## src/rtl/clk_div_multi_if.sv

```systemverilog
// Control and output bundle for the multi-channel clock/strobe generator.
// The master side programs enables, restarts and per-channel period/high
// fields; the slave side (the generator) returns divided clocks and ticks.
interface clk_div_multi_if #(
    parameter int unsigned NUM_CH = 4,
    parameter int unsigned WIDTH  = 32
) ();

    logic [NUM_CH-1:0]       en;
    logic [NUM_CH-1:0]       restart;
    logic [NUM_CH*WIDTH-1:0] period;
    logic [NUM_CH*WIDTH-1:0] high;
    logic [NUM_CH-1:0]       clk_out;
    logic [NUM_CH-1:0]       tick;

    modport master (
        output en,
        output restart,
        output period,
        output high,
        input  clk_out,
        input  tick
    );

    modport slave (
        input  en,
        input  restart,
        input  period,
        input  high,
        output clk_out,
        output tick
    );

endinterface

```

## src/rtl/clk_div_multi.sv

```systemverilog
// Multi-channel programmable clock/strobe generator.
// Each channel runs a frame counter against shadowed period/high values that
// are only reloaded while idle, on restart, or at the frame wrap, so a
// reprogrammed channel never emits a truncated or stretched pulse.
module clk_div_multi #(
    parameter int unsigned NUM_CH = 4,
    parameter int unsigned WIDTH  = 32
) (
    input  logic            clk_in,
    input  logic            rst_n,
    clk_div_multi_if.slave  bus
);

    // Per-channel frame state
    logic [WIDTH-1:0] cnt_q     [NUM_CH];
    logic [WIDTH-1:0] cnt_d     [NUM_CH];
    logic [WIDTH-1:0] p_s_q     [NUM_CH];
    logic [WIDTH-1:0] p_s_d     [NUM_CH];
    logic [WIDTH-1:0] h_s_q     [NUM_CH];
    logic [WIDTH-1:0] h_s_d     [NUM_CH];
    logic [NUM_CH-1:0] clk_out_q;
    logic [NUM_CH-1:0] clk_out_d;
    logic [NUM_CH-1:0] tick_q;
    logic [NUM_CH-1:0] tick_d;

    // Unpacked views of the inputs and the per-channel wrap value
    logic [WIDTH-1:0] period_in [NUM_CH];
    logic [WIDTH-1:0] high_in   [NUM_CH];
    logic [WIDTH-1:0] last_cnt  [NUM_CH];

    // Unpack the packed fields; a shadow period of 0 behaves as period 1,
    // so both wrap at count 0.
    always_comb begin
        for (int i = 0; i < NUM_CH; i++) begin
            period_in[i] = bus.period[i*WIDTH +: WIDTH];
            high_in[i]   = bus.high[i*WIDTH +: WIDTH];
            last_cnt[i]  = (p_s_q[i] == '0) ? '0 : p_s_q[i] - WIDTH'(1);
        end
    end

    // Next-state: idle/restart park the channel and track the inputs; running
    // channels emit outputs from the pre-edge count and reload at the wrap.
    always_comb begin
        for (int i = 0; i < NUM_CH; i++) begin
            cnt_d[i]     = cnt_q[i];
            p_s_d[i]     = p_s_q[i];
            h_s_d[i]     = h_s_q[i];
            clk_out_d[i] = 1'b0;
            tick_d[i]    = 1'b0;

            if (!bus.en[i] || bus.restart[i]) begin
                cnt_d[i] = '0;
                p_s_d[i] = period_in[i];
                h_s_d[i] = high_in[i];
            end else begin
                tick_d[i]    = (cnt_q[i] == '0);
                clk_out_d[i] = (cnt_q[i] < h_s_q[i]);
                if (cnt_q[i] == last_cnt[i]) begin
                    cnt_d[i] = '0;
                    p_s_d[i] = period_in[i];
                    h_s_d[i] = high_in[i];
                end else begin
                    cnt_d[i] = cnt_q[i] + WIDTH'(1);
                end
            end
        end
    end

    // State registers with asynchronous clear of every channel
    always_ff @(posedge clk_in or negedge rst_n) begin
        if (!rst_n) begin
            for (int i = 0; i < NUM_CH; i++) begin
                cnt_q[i] <= '0;
                p_s_q[i] <= '0;
                h_s_q[i] <= '0;
            end
            clk_out_q <= '0;
            tick_q    <= '0;
        end else begin
            for (int i = 0; i < NUM_CH; i++) begin
                cnt_q[i] <= cnt_d[i];
                p_s_q[i] <= p_s_d[i];
                h_s_q[i] <= h_s_d[i];
            end
            clk_out_q <= clk_out_d;
            tick_q    <= tick_d;
        end
    end

    assign bus.clk_out = clk_out_q;
    assign bus.tick    = tick_q;

endmodule

```

## src/flat_wrapper.sv

```systemverilog
// flat-port wrapper written by rule: the top's interface ports become plain ports
module clk_div_multi_flat 
#(
    parameter int unsigned NUM_CH = 4,
    parameter int unsigned WIDTH  = 32
)
  (clk_in, rst_n, bus_en, bus_restart, bus_period, bus_high, bus_clk_out, bus_tick);
  clk_div_multi_if #(.NUM_CH(NUM_CH), .WIDTH(WIDTH)) bus_i ();
  input  logic clk_in;
  input  logic rst_n;
  input wire logic [$bits(bus_i.en)-1:0] bus_en;
  input wire logic [$bits(bus_i.restart)-1:0] bus_restart;
  input wire logic [$bits(bus_i.period)-1:0] bus_period;
  input wire logic [$bits(bus_i.high)-1:0] bus_high;
  output wire logic [$bits(bus_i.clk_out)-1:0] bus_clk_out;
  output wire logic [$bits(bus_i.tick)-1:0] bus_tick;
  assign bus_i.en = bus_en;
  assign bus_i.restart = bus_restart;
  assign bus_i.period = bus_period;
  assign bus_i.high = bus_high;
  assign bus_clk_out = bus_i.clk_out;
  assign bus_tick = bus_i.tick;
  clk_div_multi #(.NUM_CH(NUM_CH), .WIDTH(WIDTH)) u_core (.clk_in(clk_in), .rst_n(rst_n), .bus(bus_i));
endmodule
```

## config.mk

```make
export PLATFORM = ihp-sg13g2
export DESIGN_NAME = clk_div_multi_flat
export DESIGN_NICKNAME = d
export VERILOG_FILES = /design/src/rtl/clk_div_multi_if.sv /design/src/rtl/clk_div_multi.sv /design/src/flat_wrapper.sv
export SDC_FILE = /design/constraint.sdc
export NUM_CORES = 1
export LEC_CHECK = 0
export ABC_AREA = 1
export BUFFER_PORTS_ARGS = -buffer_cell sg13g2_buf_4
export CAP_MARGIN = 5
export CORE_MARGIN = 17
export CORE_UTILIZATION = 54
export CTS_BUF_LIST = sg13g2_buf_8
export DETAILED_ROUTE_END_ITERATION = 10
export GPL_ROUTABILITY_DRIVEN = 0
export HOLD_SLACK_MARGIN = 0.05
export PLACE_DENSITY_LB_ADDON = 0.05
export SYNTH_ARGS = -nofsm -noshare
export SYNTH_HDL_FRONTEND = slang
export SYNTH_SLANG_ARGS = --single-unit
```

## constraint.sdc

```tcl
create_clock -name clk_in -period 5.6 [get_ports clk_in]
set_clock_uncertainty 0.05 [all_clocks]
set_input_delay 0.56 -clock clk_in [delete_from_list [all_inputs] [get_ports clk_in]]
set_output_delay 0.56 -clock clk_in [all_outputs]
set_load 0.02 [all_outputs]
```

==> Word level (Yosys, flattened, before mapping) <==
Cells that the tools add are included.
{ "totals": {"output_inout_bits": 8, "elab_cells": 86, "inputBits": 266, "reg_bits": 392} }
{ "classes": {"n_reduce_logical": 20, "order_cmp": 4, "muxes": 36, "n_eq_ne": 4, "add_sub_neg": 8} }
{ "ops": {"columns": ["operator", "n"], "rows": [
  ["32-bit two-way mux", 28],
  ["32-bit zero test", 8],
  ["32-bit by 1-bit adder with 32-bit output (second input constant)", 4],
  ["32-bit == test", 4],
  ["32-bit < comparator", 4],
  ["32-bit by 1-bit subtractor with 32-bit output (second input constant)", 4],
  ["1-bit two-way mux", 8],
  ["2-bit nonzero test", 4],
  ["1-bit zero test", 4],
  ["1-bit logical OR", 4]
]} }

==> Logic depth before layout (Yosys ltp) <==
Gate-level depths: netlist (run 1).
{ "depth": {"depth_word": 5, "mapped_depth": 34, "ltp_nobuf": 33} }

==> Worst setup path before layout (run 1) <==
OpenSTA, ideal clock, no wires.
{ "synth_timing": {"kind": "reg2reg", "from": "register u_core.p_s_q[64] in the netlist's numbering", "to": "register u_core.h_s_q[77] in the netlist's numbering", "setup_slack_ps": 2677, "setup_ps": 118, "period_less_slack_ps": 2923, "t_arrival_ps": 2755, "required_time_ps": 5432, "path_stages_with_launch": 35, "n_path_buf": 6, "path_cell_list": "dfrbpq_1 > buf_8 > nor2_2 > nand4_1 > buf_4 > nor3_2 > nand3_1 > nor2_2 > nand2b_2 > nor2_2 > nand2_2 > nor2_2 > nand2b_2 > nor2_2 > inv_4 > nor2_2 > nand2_2 > nor2b_2 > nand2b_2 > nor3_2 > nand2b_2 > nor2_2 > xor2_1 > nand2_2 > nand2_2 > nand2_2 > nor2_2 > nand3_1 > buf_4 > nand2_2 > buf_8 > buf_16 > buf_16 > nand2_2 > nand2_1"} }
{ "synth_via": {"elab_chain_len": 4, "elab_cells_between_ends": 5, "classes_between": "1 x add/sub; 1 x eq/ne; 1 x mux; 2 x reduce/logical"} }
{ "synth_lines": {"columns": ["item", "line", "rtl"], "rows": [
  ["start, declared", "clk_div_multi.sv:17", "logic [WIDTH-1:0] p_s_q [NUM_CH];"],
  ["start signal, assigned by index", "clk_div_multi.sv:82", "p_s_q[i] <= p_s_d[i];"],
  ["32-bit by 1-bit subtractor with 32-bit output or 32-bit zero test (tied branches)", "clk_div_multi.sv:37", "last_cnt[i] = (p_s_q[i] == '0) ? '0 : p_s_q[i] - WIDTH'(1);"],
  ["32-bit two-way mux (*)", "clk_div_multi.sv:37", null],
  ["32-bit == test (*)", "clk_div_multi.sv:58", "if (cnt_q[i] == last_cnt[i]) begin"],
  ["2-bit nonzero test (no line) (*)", null, null],
  ["end signal, assigned by index", "clk_div_multi.sv:83", "h_s_q[i] <= h_s_d[i];"],
  ["end, declared", "clk_div_multi.sv:19", "logic [WIDTH-1:0] h_s_q [NUM_CH];"]
]} }
Every way passes the cells marked *; elsewhere a longest branch is shown, timed or not.
A chain may end at the register's enable or synchronous reset.

==> Worst setup path in the final report (run 1) <==
{ "layout_timing": {"from": "register u_core.p_s_q[32] in the netlist's numbering", "to": "register u_core.p_s_q[48] in the netlist's numbering"} }
{ "layout_via": {"elab_chain_len": 4, "elab_cells_between_ends": 5, "classes_between": "1 x add/sub; 1 x eq/ne; 1 x mux; 2 x reduce/logical"} }
{ "layout_lines": {"columns": ["item", "line"], "rows": [
  ["32-bit by 1-bit subtractor with 32-bit output or 32-bit zero test (tied branches)", "clk_div_multi.sv:37"],
  ["32-bit two-way mux (*)", "clk_div_multi.sv:37"],
  ["32-bit == test (*)", "clk_div_multi.sv:58"],
  ["2-bit nonzero test (no line) (*)", null]
]} }
Marks and branches as above.

==> key figures, run 1 <==
Cells and area
  – Net count, final: around 3.7k
  – Count of filler cells inserted in the layout: roughly 4.5k
  – Area growth from synthesis to layout: 8.466%
  – Antenna fix cells: 0
  – Final cell utilization of the core: 59.17%
  – Share of cells above drive strength 1: between 10% and 20%

Outcome
  – Outcome: completed

Setup path
  – Dominant cell type by count on the critical path: sg13g2_buf_1
  – Kind of end point of the critical path: register
  – Critical path data arrival time: between 4 and 5 ns
  – Critical path required time: 5.75 ns
  – Largest stage delay, worst path: 0.28 ns
  – CP max stage cell: sg13g2_nand4_1
  – CP startpoint kind: register
  – Largest fanout on the critical path: 8
  – Critical path type: register to register

Synthesis
  – Mapped Nets: about 3.4k
  – Mean instance size in the synthesized netlist: 13.95 sq um
  – Predominant post-synthesis flop cell: sg13g2_dfrbpq_1
  – Number of distinct standard cells referenced by the synthesized netlist: 35
  – Share of synthesized area occupied by flip-flops and latches: 43.48%
  – #FFs+latches synth: ~400
  – Post-synth design cell area: 44170 sq um
  – Instance count of the mapped netlist: 3166
  – Number of warning messages in the yosys log: 1

Drt
  – DRC viols: 0
  – Number of design-rule violations left by the first detailed-router iteration: ~1.1k
  – Number of routed nets with antenna violations: 0
  – Count of TritonRoute iterations in the first routing pass: 4
  – Total routed wirelength: 84.63 mm
  – Via total after detailed routing: between 20k and 25k
  – WL/cell: 24.35 microns
  – Average via count per standard cell: a little under 6

Clocking
  – Clock transition at the register clock pins on the worst setup and hold paths after CTS: 0.04 ns
  – Clock tree from TritonCTS: done
  – Level count of the clock H-tree: 3
  – Clock tree root driver cell: sg13g2_buf_8
  – Maximum buffer depth of the clock tree: 3
  – Clock latency at the later pin of the worst-skew pair: about 0.33 ns
  – Number of buffers created by CTS: 58
  – Hold_buf cts: 0
  – Post-CTS Setup Inserts: 0
  – Clock net sink count: roughly 400
  – Number of gates resized after cts: 0

STA
  – Aggregate negative setup slack: 0 ns
  – Final hold viol count: 0
  – RSZ-0062 raised after global routing: false
  – Setup-failing EPs final: 0
  – Remaining max-slew budget at the tightest pin: a little under nine tenths
  – Final period util: just under 80%
  – FMAX: approximately 230 MHz
  – Max-slew violations: 0
  – Tightest Pin Transition: 0.3533 ns
  – Max-fanout violation count: 0
  – Minimum clock period after layout: between 4 and 5 ns

Global route
  – Total GRT Usage: a little over a tenth
  – Overflow left after global routing: 0
  – First-pass GRT wire length: between 100 and 150 mm
  – Largest net degree at the start of global routing: 9
  – Via count of the first global-routing pass: 21.24k
  – Number of antenna violations at the first check in global routing: 0

Job
  – Max-cap viol count: 0

Worst hold path
  – Worst min-delay path class: register to register

Die
  – Floorplan die width: between 300 and 400 microns
  – Height of the die: about 320 microns
  – Total number of placement rows: 75
  – Floorplan Core Area: 80970 sq um
  – Starting density of the core: a little over half
  – Number of well-tap cells placed: 0
  – Number of placed I/O pins: ~270
  – Area of the die: between 100000 and 150000 sq um

Placed design
  – Count of input and output buffers: 273
  – Dpl hpwl: 69.01 mm

Power
  – Cell leakage power: 2315 nW
  – VDD IR max: 4.966 mV
  – Pwr/cell area: around 130 nW/um^2
kinds of logic after synthesis:
kind of cell | Yosys count | synth area share [%]
buffers and inverters | 561 | 11.47
xor gates and xnor gates | 123 | 4.042
and+or+nand+nor | 1849 | 35.66
DFF | 392 | 43.48
AOI/OAI and AO/OA | 241 | 5.349
synth_stat cells, drive strengths merged (30+ instances only):
library cell  instances  area [sq um]
nand2               850          6474
dfrbpq              392         19200
nor2                332          2678
inv                 325          1805
nand3               255          2313
buf                 236          3262
nor3                174          1869
xnor2               109          1582
o21ai               105         952.6
a21oi                70         635.0
nand2b               67         645.9
nand4                55         598.8
a22oi                45         488.2
nor2b                42         395.5
and2                 31         281.2
nor4                 30         326.6
metrics by stage:
step | area, sq um | cells | hold slack (ns) | power, mW | setup slack, ns
after global routing | 47910 | 3475 | 0.2603 | 6.299 | 0.7386
after detailed placement | 46380 | 3410 | 0.2360 | 4.566 | 1.335
after floorplan | 44170 | 3166 | 0.2185 | 4.339 | 2.677
after CTS | 47910 | 3475 | 0.2459 | 6.116 | 1.307
after global placement | 46380 | 3410 | 0.2324 | 4.553 | 1.528
final | 47910 | 3475 | 0.2474 | 6.091 | 1.263
layer usage:
layer   part of all wire (%)  up-vias  global-route usage, %  routed length [microns]
Metal5                 0.013        -                      0                       11
Metal1                     -    10965                      -                        -
Metal4                   2.2        4                 0.1412                     1866
Metal3                    47      312                  18.35                    39730
Metal2                    51     9138                  25.09                    43020
flip-flops by register name, indices dropped and copies added, names as in the netlist:
signal / count
u_core.bus.clk_out: 4
u_core.bus.tick: 4
u_core.cnt_q: 128
u_core.h_s_q: 128
u_core.p_s_q: 128
worst max-delay path, delay by kind of cell, from the launching register on:
kind	cells	cell delay [ns]
xor+xnor	1	0.06
flops	1	0.22
buf+inv	7	1.14
simple gates	21	2.75
cells in the final DEF (no fill, tap or decap), drive strengths merged, types with 10 or more instances in the layout:
master	count
nand2	850
buf	545
dfrbpq	392
nor2	332
inv	325
nand3	255
nor3	174
xnor2	109
o21ai	105
a21oi	70
nand2b	67
nand4	55
a22oi	45
nor2b	42
and2	31
nor4	30
xor2	14
a221oi	11
a21o	10
report_power, final:
group          internal [mW]  switching, mW  total, mW
Clock                  0.853          0.706       1.56
Combinational          0.257          0.262      0.519
Sequential              3.92         0.0941       4.01
worst paths after layout:
check	startpoint	endpoint	slack, ns	cells past startpoint
min reg2reg	u_core.h_s_q[13]$_DFFE_PN0P_	u_core.h_s_q[13]$_DFFE_PN0P_	0.25	2
max reg2reg	u_core.p_s_q[32]$_DFFE_PN0P_	u_core.p_s_q[48]$_DFFE_PN0P_	1.26	29
min in group asynchronous	rst_n	u_core.p_s_q[15]$_DFFE_PN0P_	0.40	1
max	u_core.p_s_q[32]$_DFFE_PN0P_	u_core.p_s_q[48]$_DFFE_PN0P_	1.26	29
max in group asynchronous	rst_n	u_core.cnt_q[70]$_DFF_PN0_	3.61	7
min	u_core.h_s_q[13]$_DFFE_PN0P_	u_core.h_s_q[13]$_DFFE_PN0P_	0.25	2
area by class of cell:
class                      instances  area (sq um)  area share (%)
sequential                       392         19200           40.08
multi-input combinational       2213         19900           41.53
clock buffer                      65          1533           3.200
timing repair buffer             480          5469           11.41
inverter                         325          1805           3.768
(Power assumes the default switching activity.)
==> inputs of run 2 (changes only) <==
- ABC_AREA: 1 -> 0
- clock period: 5.6 -> 3.75 ns (I/O delays scaled with it)
==> key figures, run 2 <==
Outcome
  – Outcome: completed (unchanged)

Clocking
  – Post-CTS Setup Inserts: 0 (unchanged)
  – Hold_buf cts: 0 (unchanged)
  – Clock latency at the later pin of the worst-skew pair: 0.32 ns (was 0.33 ns)
  – Number of buffers created by CTS: 58 (unchanged)
  – Maximum buffer depth of the clock tree: 3 (unchanged)
  – Number of gates resized after cts: 0 (unchanged)
  – Level count of the clock H-tree: 3 (unchanged)
  – Clock tree from TritonCTS: done (unchanged)
  – Clock tree root driver cell: sg13g2_buf_8 (unchanged)
  – Clock net sink count: 392 (unchanged)
  – Clock transition at the register clock pins on the worst setup and hold paths after CTS: 0.03 ns (was 0.04 ns)

Die
  – Area of the die: 107600 sq um (was 102400 sq um)
  – Height of the die: 328.1 microns (was 320 microns)
  – Floorplan Core Area: 85500 sq um (was 80970 sq um)
  – Number of placed I/O pins: 274 (unchanged)
  – Number of well-tap cells placed: 0 (unchanged)
  – Total number of placement rows: 77 (was 75)
  – Starting density of the core: 54.62% (was 54.55%)
  – Floorplan die width: 328.1 microns (was 320 microns)

Synthesis
  – Dominant cell type by area after synthesis: sg13g2_dfrbpq_1 (unchanged)
  – Instance count of the mapped netlist: 2896 (was 3166)
  – Share of the synthesized area in the top cell type: 41.12% (was 43.48%)
  – Number of distinct standard cells referenced by the synthesized netlist: 36 (was 35)
  – Post-synth design cell area: 46700 sq um (was 44170 sq um)
  – #FFs+latches synth: 392 (unchanged)
  – Cell with the most instances after synthesis: sg13g2_dfrbpq_1 (was sg13g2_nand2_1)
  – Ranking of synthesized cells by instance count: 392 x sg13g2_dfrbpq_1, 275 x sg13g2_mux2_1, 268 x sg13g2_nor2_1, 191 x sg13g2_xnor2_1, 180 x sg13g2_buf_1 (was 766 x sg13g2_nand2_1, 392 x sg13g2_dfrbpq_1, 309 x sg13g2_inv_1, 258 x sg13g2_nor2_1, 255 x sg13g2_nand3_1)
  – Largest cells by area after synthesis: sg13g2_dfrbpq_1 41%, sg13g2_mux2_1 11%, sg13g2_xnor2_1 5.9% (was sg13g2_dfrbpq_1 43%, sg13g2_nand2_1 13%, sg13g2_nand3_1 5.2%)
  – Predominant post-synthesis flop cell: sg13g2_dfrbpq_1 (unchanged)
  – Number of warning messages in the yosys log: 1 (unchanged)
  – Mapped Nets: 3162 (was 3432)
  – Share of synthesized area occupied by flip-flops and latches: 41.12% (was 43.48%)
  – Mean instance size in the synthesized netlist: 16.13 sq um (was 13.95 sq um)

STA
  – Max-fanout violation count: 0 (unchanged)
  – RSZ-0062 raised after global routing: false (unchanged)
  – Aggregate negative setup slack: 0 ns (unchanged)
  – Setup-failing EPs final: 0 (unchanged)
  – Remaining max-slew budget at the tightest pin: 76.81% (was 85.91%)
  – Final hold viol count: 0 (unchanged)
  – Max-slew violations: 0 (unchanged)
  – Minimum clock period after layout: 3.158 ns (was 4.337 ns)
  – FMAX: 316.7 MHz (was 230.6 MHz)
  – Worst hold margin: 0.1906 ns (was 0.2474 ns)
  – Final period util: 84.21% (was 77.44%)
  – Tightest Pin Transition: 0.5816 ns (was 0.3533 ns)

Power
  – Cell leakage power: 2528 nW (was 2315 nW)
  – VDD IR max: 2.973 mV (was 4.966 mV)
  – Power consumption: 9.164 mW (was 6.091 mW)
  – Pwr/cell area: 183.8 nW/um^2 (was 127.1 nW/um^2)

Drt
  – Number of design-rule violations left by the first detailed-router iteration: 1249 (was 1083)
  – Number of routed nets with antenna violations: 0 (unchanged)
  – Via total after detailed routing: 20.64k (was 20.42k)
  – WL/cell: 30.74 microns (was 24.35 microns)
  – Average via count per standard cell: 6.700 (was 5.876)
  – Count of TritonRoute iterations in the first routing pass: 5 (was 4)
  – Total routed wirelength: 94.67 mm (was 84.63 mm)
  – DRC viols: 0 (unchanged)

Global route
  – Total GRT Usage: 11.25% (was 10.74%)
  – Overflow left after global routing: 0 (unchanged)
  – Metal2 Usage GRT: 27.33% (was 25.09%)
  – Number of antenna violations at the first check in global routing: 0 (unchanged)
  – Via count of the first global-routing pass: 20.81k (was 21.24k)
  – Metal4 Use GR: 0.5430% (was 0.1412%)
  – Gr busiest metal: Metal2 (unchanged)
  – Largest net degree at the start of global routing: 9 (unchanged)
  – First-pass GRT wire length: 145.9 mm (was 135.4 mm)
  – Metal3 layer usage reported by global route: 18.07% (was 18.35%)

Setup path
  – Largest fanout on the critical path: 8 (unchanged)
  – Critical path data arrival time: 3.31 ns (was 4.48 ns)
  – Cell chain of the critical path: nor3_1, nand3_1, nor3_1, and3_1, xnor2_1, nand4_1, and2_1, a221oi_1, a21o_1, buf_8, buf_1, mux2_1
  – CP startpoint kind: register (unchanged)
  – Kind of end point of the critical path: register (unchanged)
  – WP buf/inv: 2 (was 7)
  – Largest stage delay, worst path: 0.41 ns (was 0.28 ns)
  – Cell family with most CP delay: simple AND/OR/NAND/NOR gates (unchanged)
  – CP max stage cell: sg13g2_nor3_1 (was sg13g2_nand4_1)
  – Dominant cell type by count on the critical path: sg13g2_nor3_1 (was sg13g2_buf_1)
  – Critical path required time: 3.90 ns (was 5.75 ns)
  – Critical path type: register to register (unchanged)

Cells and area
  – Area growth from synthesis to layout: 6.749% (was 8.466%)
  – Share of cells above drive strength 1: 12.69% (was 16.26%)
  – Non-filler cells, final: 3080 (was 3475)
  – Leading cell types in the layout, fill and taps excluded: 392 x sg13g2_dfrbpq_1, 277 x sg13g2_buf_4, 275 x sg13g2_mux2_1 (was 766 x sg13g2_nand2_1, 392 x sg13g2_dfrbpq_1, 309 x sg13g2_inv_1)
  – Registers with the most flip-flops: u_core.cnt_q (128), u_core.h_s_q (128), u_core.p_s_q (128) (unchanged)
  – Antenna fix cells: 0 (unchanged)
  – Net count, final: 3341 (was 3736)
  – Most common library cell in the layout ignoring fill and taps: sg13g2_dfrbpq_1 (was sg13g2_nand2_1)

Placed design
  – Count of input and output buffers: 273 (unchanged)
  – Instance count after placement with tap cells included: 3015 (was 3410)
  – Dpl hpwl: 76.59 mm (was 69.01 mm)

Worst hold path
  – Worst min-delay path class: input pin to register (was register to register)

Job
  – Max-cap viol count: 0 (unchanged)
==> run 2: cell count changes in the layout (fill, tap and decap cells not counted), moves of 55 or more <==
cell and delta:
sg13g2_nand2_1 -608, sg13g2_mux2_1 +275, sg13g2_inv_1 -178, sg13g2_nand3_1 -145, sg13g2_xnor2_1 +82, sg13g2_nand2_2 -79
sg13g2_nor2_2 -68, sg13g2_xor2_1 +55
==> run 2: metrics by stage <==
stage	area [sq um]	utilization, %	setup WS (ns)
finish	49850	58.30	0.5923
global route	49850	58.30	0.3167
CTS	49850	58.30	0.5919
detailed placement	48320	56.51	0.6010
global placement	48320	56.51	0.7117
floorplan	46700	-	1.354
==> run 2: where the power goes <==
group | switching (mW) | internal, mW
registers | 0.184 | 5.83
clock network | 1.04 | 1.27
logic | 0.358 | 0.476
==> run 2: cells by family (layout without fill, tap and decap cells) <==
family | Yosys count | count (layout) | share of synthesized area [%]
buffers and inverters | 482 | 666 | 9.850
DFF | 392 | 392 | 41.12
xor gates and xnor gates | 260 | 260 | 8.082
and+or+nand+nor | 1124 | 1124 | 22.29
AOI/OAI and AO/OA | 362 | 362 | 7.892
muxes | 276 | 276 | 10.77
==> run 2: area by class of cell <==
class | instances | area, sq um
sequential | 392 | 19200
multi-input combinational | 2022 | 22900
fill | 4517 | 35650
inverter | 131 | 713.1
clock buffer | 65 | 1533
timing repair buffer | 470 | 5505
==> run 2: worst register-to-register path: cells and delay by family (launching register included) <==
kind                   cells  stage delay [ns]
AO/OA/AOI/OAI              2             0.53
AND/OR/NAND/NOR            6             1.53
buffers and inverters      2             0.35
XOR/XNOR                   1             0.11
flip-flops                 1             0.25
multiplexers               1             0.21
==> run 2: layer usage <==
layer	vias up	routed length, microns
Metal5	-	68
Metal4	9	3775
Metal3	581	41800
Metal2	9545	49030
Metal1	10500	-
==> run 2: worst paths after layout <==
path | startpoint | end | slack (ns) | depth (start not counted)
hold reg to reg | u_core.h_s_q[63]$_DFFE_PN0P_ | u_core.bus.clk_out[2]$_DFF_PN0_ | 0.25 | 2
setup reg to reg | u_core.p_s_q[17]$_DFFE_PN0P_ | u_core.p_s_q[11]$_DFFE_PN0P_ | 0.59 | 12
max in group asynchronous | rst_n | u_core.bus.tick[1]$_DFF_PN0_ | 2.32 | 6
setup / recovery | u_core.p_s_q[17]$_DFFE_PN0P_ | u_core.p_s_q[11]$_DFFE_PN0P_ | 0.59 | 12
min in group asynchronous | rst_n | u_core.h_s_q[32]$_DFFE_PN0P_ | 0.36 | 2
hold / removal | bus_period[37] | u_core.p_s_q[69]$_DFFE_PN0P_ | 0.19 | 2
==> inputs of run 3 (changes only) <==
- clock period: 3.75 -> 2.6 ns (I/O delays scaled with it)
==> key figures, run 3 (synthesized netlist as in run 2, its figures left out) <==
Outcome
  – Outcome: completed (unchanged)

Cells and area
  – Cell area after layout: 56100 sq um (was 49850 sq um)
  – Registers with the most flip-flops: u_core.cnt_q (128), u_core.h_s_q (128), u_core.p_s_q (128) (unchanged)
  – Antenna fix cells: 0 (unchanged)
  – Most common library cell in the layout ignoring fill and taps: sg13g2_dfrbpq_1 (unchanged)
  – Net count, final: 3785 (was 3341)
  – Final cell utilization of the core: 65.61% (was 58.30%)
  – Share of cells above drive strength 1: 13.88% (was 12.69%)
  – Leading cell types in the layout, fill and taps excluded: 391 x sg13g2_dfrbpq_1, 296 x sg13g2_buf_1, 291 x sg13g2_buf_4 (was 392 x sg13g2_dfrbpq_1, 277 x sg13g2_buf_4, 275 x sg13g2_mux2_1)
  – Area growth from synthesis to layout: 20.13% (was 6.749%)
  – Non-filler cells, final: 3524 (was 3080)

Setup path
  – Largest fanout on the critical path: 4 (was 8)
  – WP buf/inv: 5 (was 2)
  – Number of cell instances on the worst register-to-register path: 15 (was 12)
  – Critical path type: register to register (unchanged)
  – CP max stage cell: sg13g2_or4_1 (was sg13g2_nor3_1)
  – Cell family with most CP delay: simple AND/OR/NAND/NOR gates (unchanged)
  – FF-to-FF setup slack: 0.10 ns (was 0.59 ns)
  – Critical path required time: 2.76 ns (was 3.90 ns)
  – Endpoint of the worst-slack reg-to-reg timing path: u_core.p_s_q[32]$_DFFE_PN0P_ (was u_core.p_s_q[11]$_DFFE_PN0P_)
  – CP startpoint kind: register (unchanged)
  – Reg-to-Reg Start: u_core.p_s_q[39]$_DFFE_PN0P_ (was u_core.p_s_q[17]$_DFFE_PN0P_)
  – Cell chain of the critical path: or4_1, or4_1, buf_1, nor2_2, buf_8, nand2b_1, mux2_1, xnor2_1, nand4_1, or4_1, o21ai_1, buf_2, buf_2, buf_2, mux2_1 (was nor3_1, nand3_1, nor3_1, and3_1, xnor2_1, nand4_1, and2_1, a221oi_1, a21o_1, buf_8, buf_1, mux2_1)
  – Kind of end point of the critical path: register (unchanged)
  – Critical path data arrival time: 2.65 ns (was 3.31 ns)
  – Largest stage delay, worst path: 0.25 ns (was 0.41 ns)

Clocking
  – Clock tree root driver cell: sg13g2_buf_8 (unchanged)
  – Level count of the clock H-tree: 3 (unchanged)
  – Clock net sink count: 392 (unchanged)
  – Clock latency at the later pin of the worst-skew pair: 0.32 ns (about the same)
  – Clock tree from TritonCTS: done (unchanged)
  – Maximum buffer depth of the clock tree: 3 (unchanged)
  – Number of buffers created by CTS: 58 (unchanged)
  – Clock transition at the register clock pins on the worst setup and hold paths after CTS: 0.04 ns (was 0.03 ns)

STA
  – Final period util: 96.03% (was 84.21%)
  – Aggregate negative setup slack: 0 ns (unchanged)
  – Minimum clock period after layout: 2.497 ns (was 3.158 ns)
  – Setup-failing EPs final: 0 (unchanged)
  – Tightest Pin Transition: 0.3503 ns (was 0.5816 ns)
  – RSZ-0062 raised after global routing: true (was false)
  – Worst hold margin: 0.1009 ns (was 0.1906 ns)
  – Max-fanout violation count: 0 (unchanged)
  – Max-slew violations: 0 (unchanged)
  – FMAX: 400.5 MHz (was 316.7 MHz)
  – Least setup slack across all paths after layout: 0.1033 ns (was 0.5923 ns)
  – Remaining max-slew budget at the tightest pin: 86.03% (was 76.81%)
  – Final hold viol count: 0 (unchanged)

Drt
  – DRC viols: 0 (unchanged)
  – Average via count per standard cell: 6.362 (was 6.700)
  – WL/cell: 29.13 microns (was 30.74 microns)
  – Total routed wirelength: 102.6 mm (was 94.67 mm)
  – Number of design-rule violations left by the first detailed-router iteration: 1453 (was 1249)
  – Count of TritonRoute iterations in the first routing pass: 5 (unchanged)
  – Via total after detailed routing: 22.42k (was 20.64k)
  – Number of routed nets with antenna violations: 0 (unchanged)

Worst hold path
  – Endpoint of the worst hold-timing path: u_core.h_s_q[45]$_DFFE_PN0P_ (was u_core.p_s_q[69]$_DFFE_PN0P_)
  – Worst min-delay path class: input pin to register (unchanged)
  – Worst hold stages: 2 (unchanged)
  – Worst hold start: bus_high[77] (was bus_period[37])

Die
  – Number of placed I/O pins: 274 (unchanged)
  – Height of the die: 328.1 microns (unchanged)
  – Area of the die: 107600 sq um (unchanged)
  – Total number of placement rows: 77 (unchanged)
  – Number of well-tap cells placed: 0 (unchanged)
  – Starting density of the core: 54.62% (unchanged)
  – Floorplan Core Area: 85500 sq um (unchanged)
  – Floorplan die width: 328.1 microns (unchanged)

Global route
  – First-pass GRT wire length: 157.6 mm (was 145.9 mm)
  – Largest net degree at the start of global routing: 9 (unchanged)
  – Total GRT Usage: 12.16% (was 11.25%)
  – Number of antenna violations at the first check in global routing: 0 (unchanged)
  – Via count of the first global-routing pass: 22.71k (was 20.81k)
  – Overflow left after global routing: 0 (unchanged)

Placed design
  – Pre-CTS worst setup slack: -0.04567 ns (was 0.6010 ns)
  – Total cell area at the placement stage: 49840 sq um (was 48320 sq um)
  – Instance count after placement with tap cells included: 3167 (was 3015)
  – Dpl hpwl: 79.48 mm (was 76.59 mm)
  – Count of input and output buffers: 273 (unchanged)

Power
  – Cell leakage power: 2262 nW (was 2528 nW)
  – Pwr/cell area: 242.6 nW/um^2 (was 183.8 nW/um^2)
  – VDD IR max: 12.97 mV (was 2.973 mV)
  – Power consumption: 13.61 mW (was 9.164 mW)

Job
  – Max-cap viol count: 0 (unchanged)
-- run 3: cell type report --
class                      count  area (sq um)
fill                        4107         29400
multi-input combinational   2022         23070
sequential                   392         19210
timing repair buffer         914         11570
clock buffer                  65          1533
inverter                     131         713.1
-- run 3: report_power, final --
part           internal, mW  switching (mW)
clock                  1.84            1.52
sequential             8.41           0.207
combinational         0.963           0.662
-- run 3: worst max path at each step --
stage / start / to / slack [ns] / cells past startpoint
after detailed placement: u_core.p_s_q[98]$_DFFE_PN0P_ / u_core.p_s_q[123]$_DFFE_PN0P_ / -0.05 / 14
after global placement: u_core.p_s_q[98]$_DFFE_PN0P_ / u_core.h_s_q[116]$_DFFE_PN0P_ / 0.01 / 14
after floorplan: u_core.p_s_q[36]$_DFFE_PN0P_ / u_core.h_s_q[55]$_DFFE_PN0P_ / 0.20 / 18
final: u_core.p_s_q[39]$_DFFE_PN0P_ / u_core.p_s_q[32]$_DFFE_PN0P_ / 0.10 / 15
after CTS: u_core.p_s_q[36]$_DFFE_PN0P_ / u_core.h_s_q[60]$_DFFE_PN0P_ / 0.01 / 12
after global routing: u_core.p_s_q[85]$_DFFE_PN0P_ / u_core.h_s_q[95]$_DFFE_PN0P_ / -0.04 / 15
-- run 3: layer usage --
metal / global-route usage, % / up-vias / wire (microns)
Metal5: 0 / - / 58
Metal4: 0.3974 / 8 / 5047
Metal3: 18.71 / 702 / 43640
Metal2: 30.73 / 10329 / 53900
Metal1: - / 11381 / -
-- run 3: what timing repair did --
item,4_1_cts,5_1_grt
setup buffers,1,37
hold endpoints to repair,247,7
hold buffers,247,7
setup endpoints to repair,75,341
pin swaps,1,36
gates resized for setup,6,51
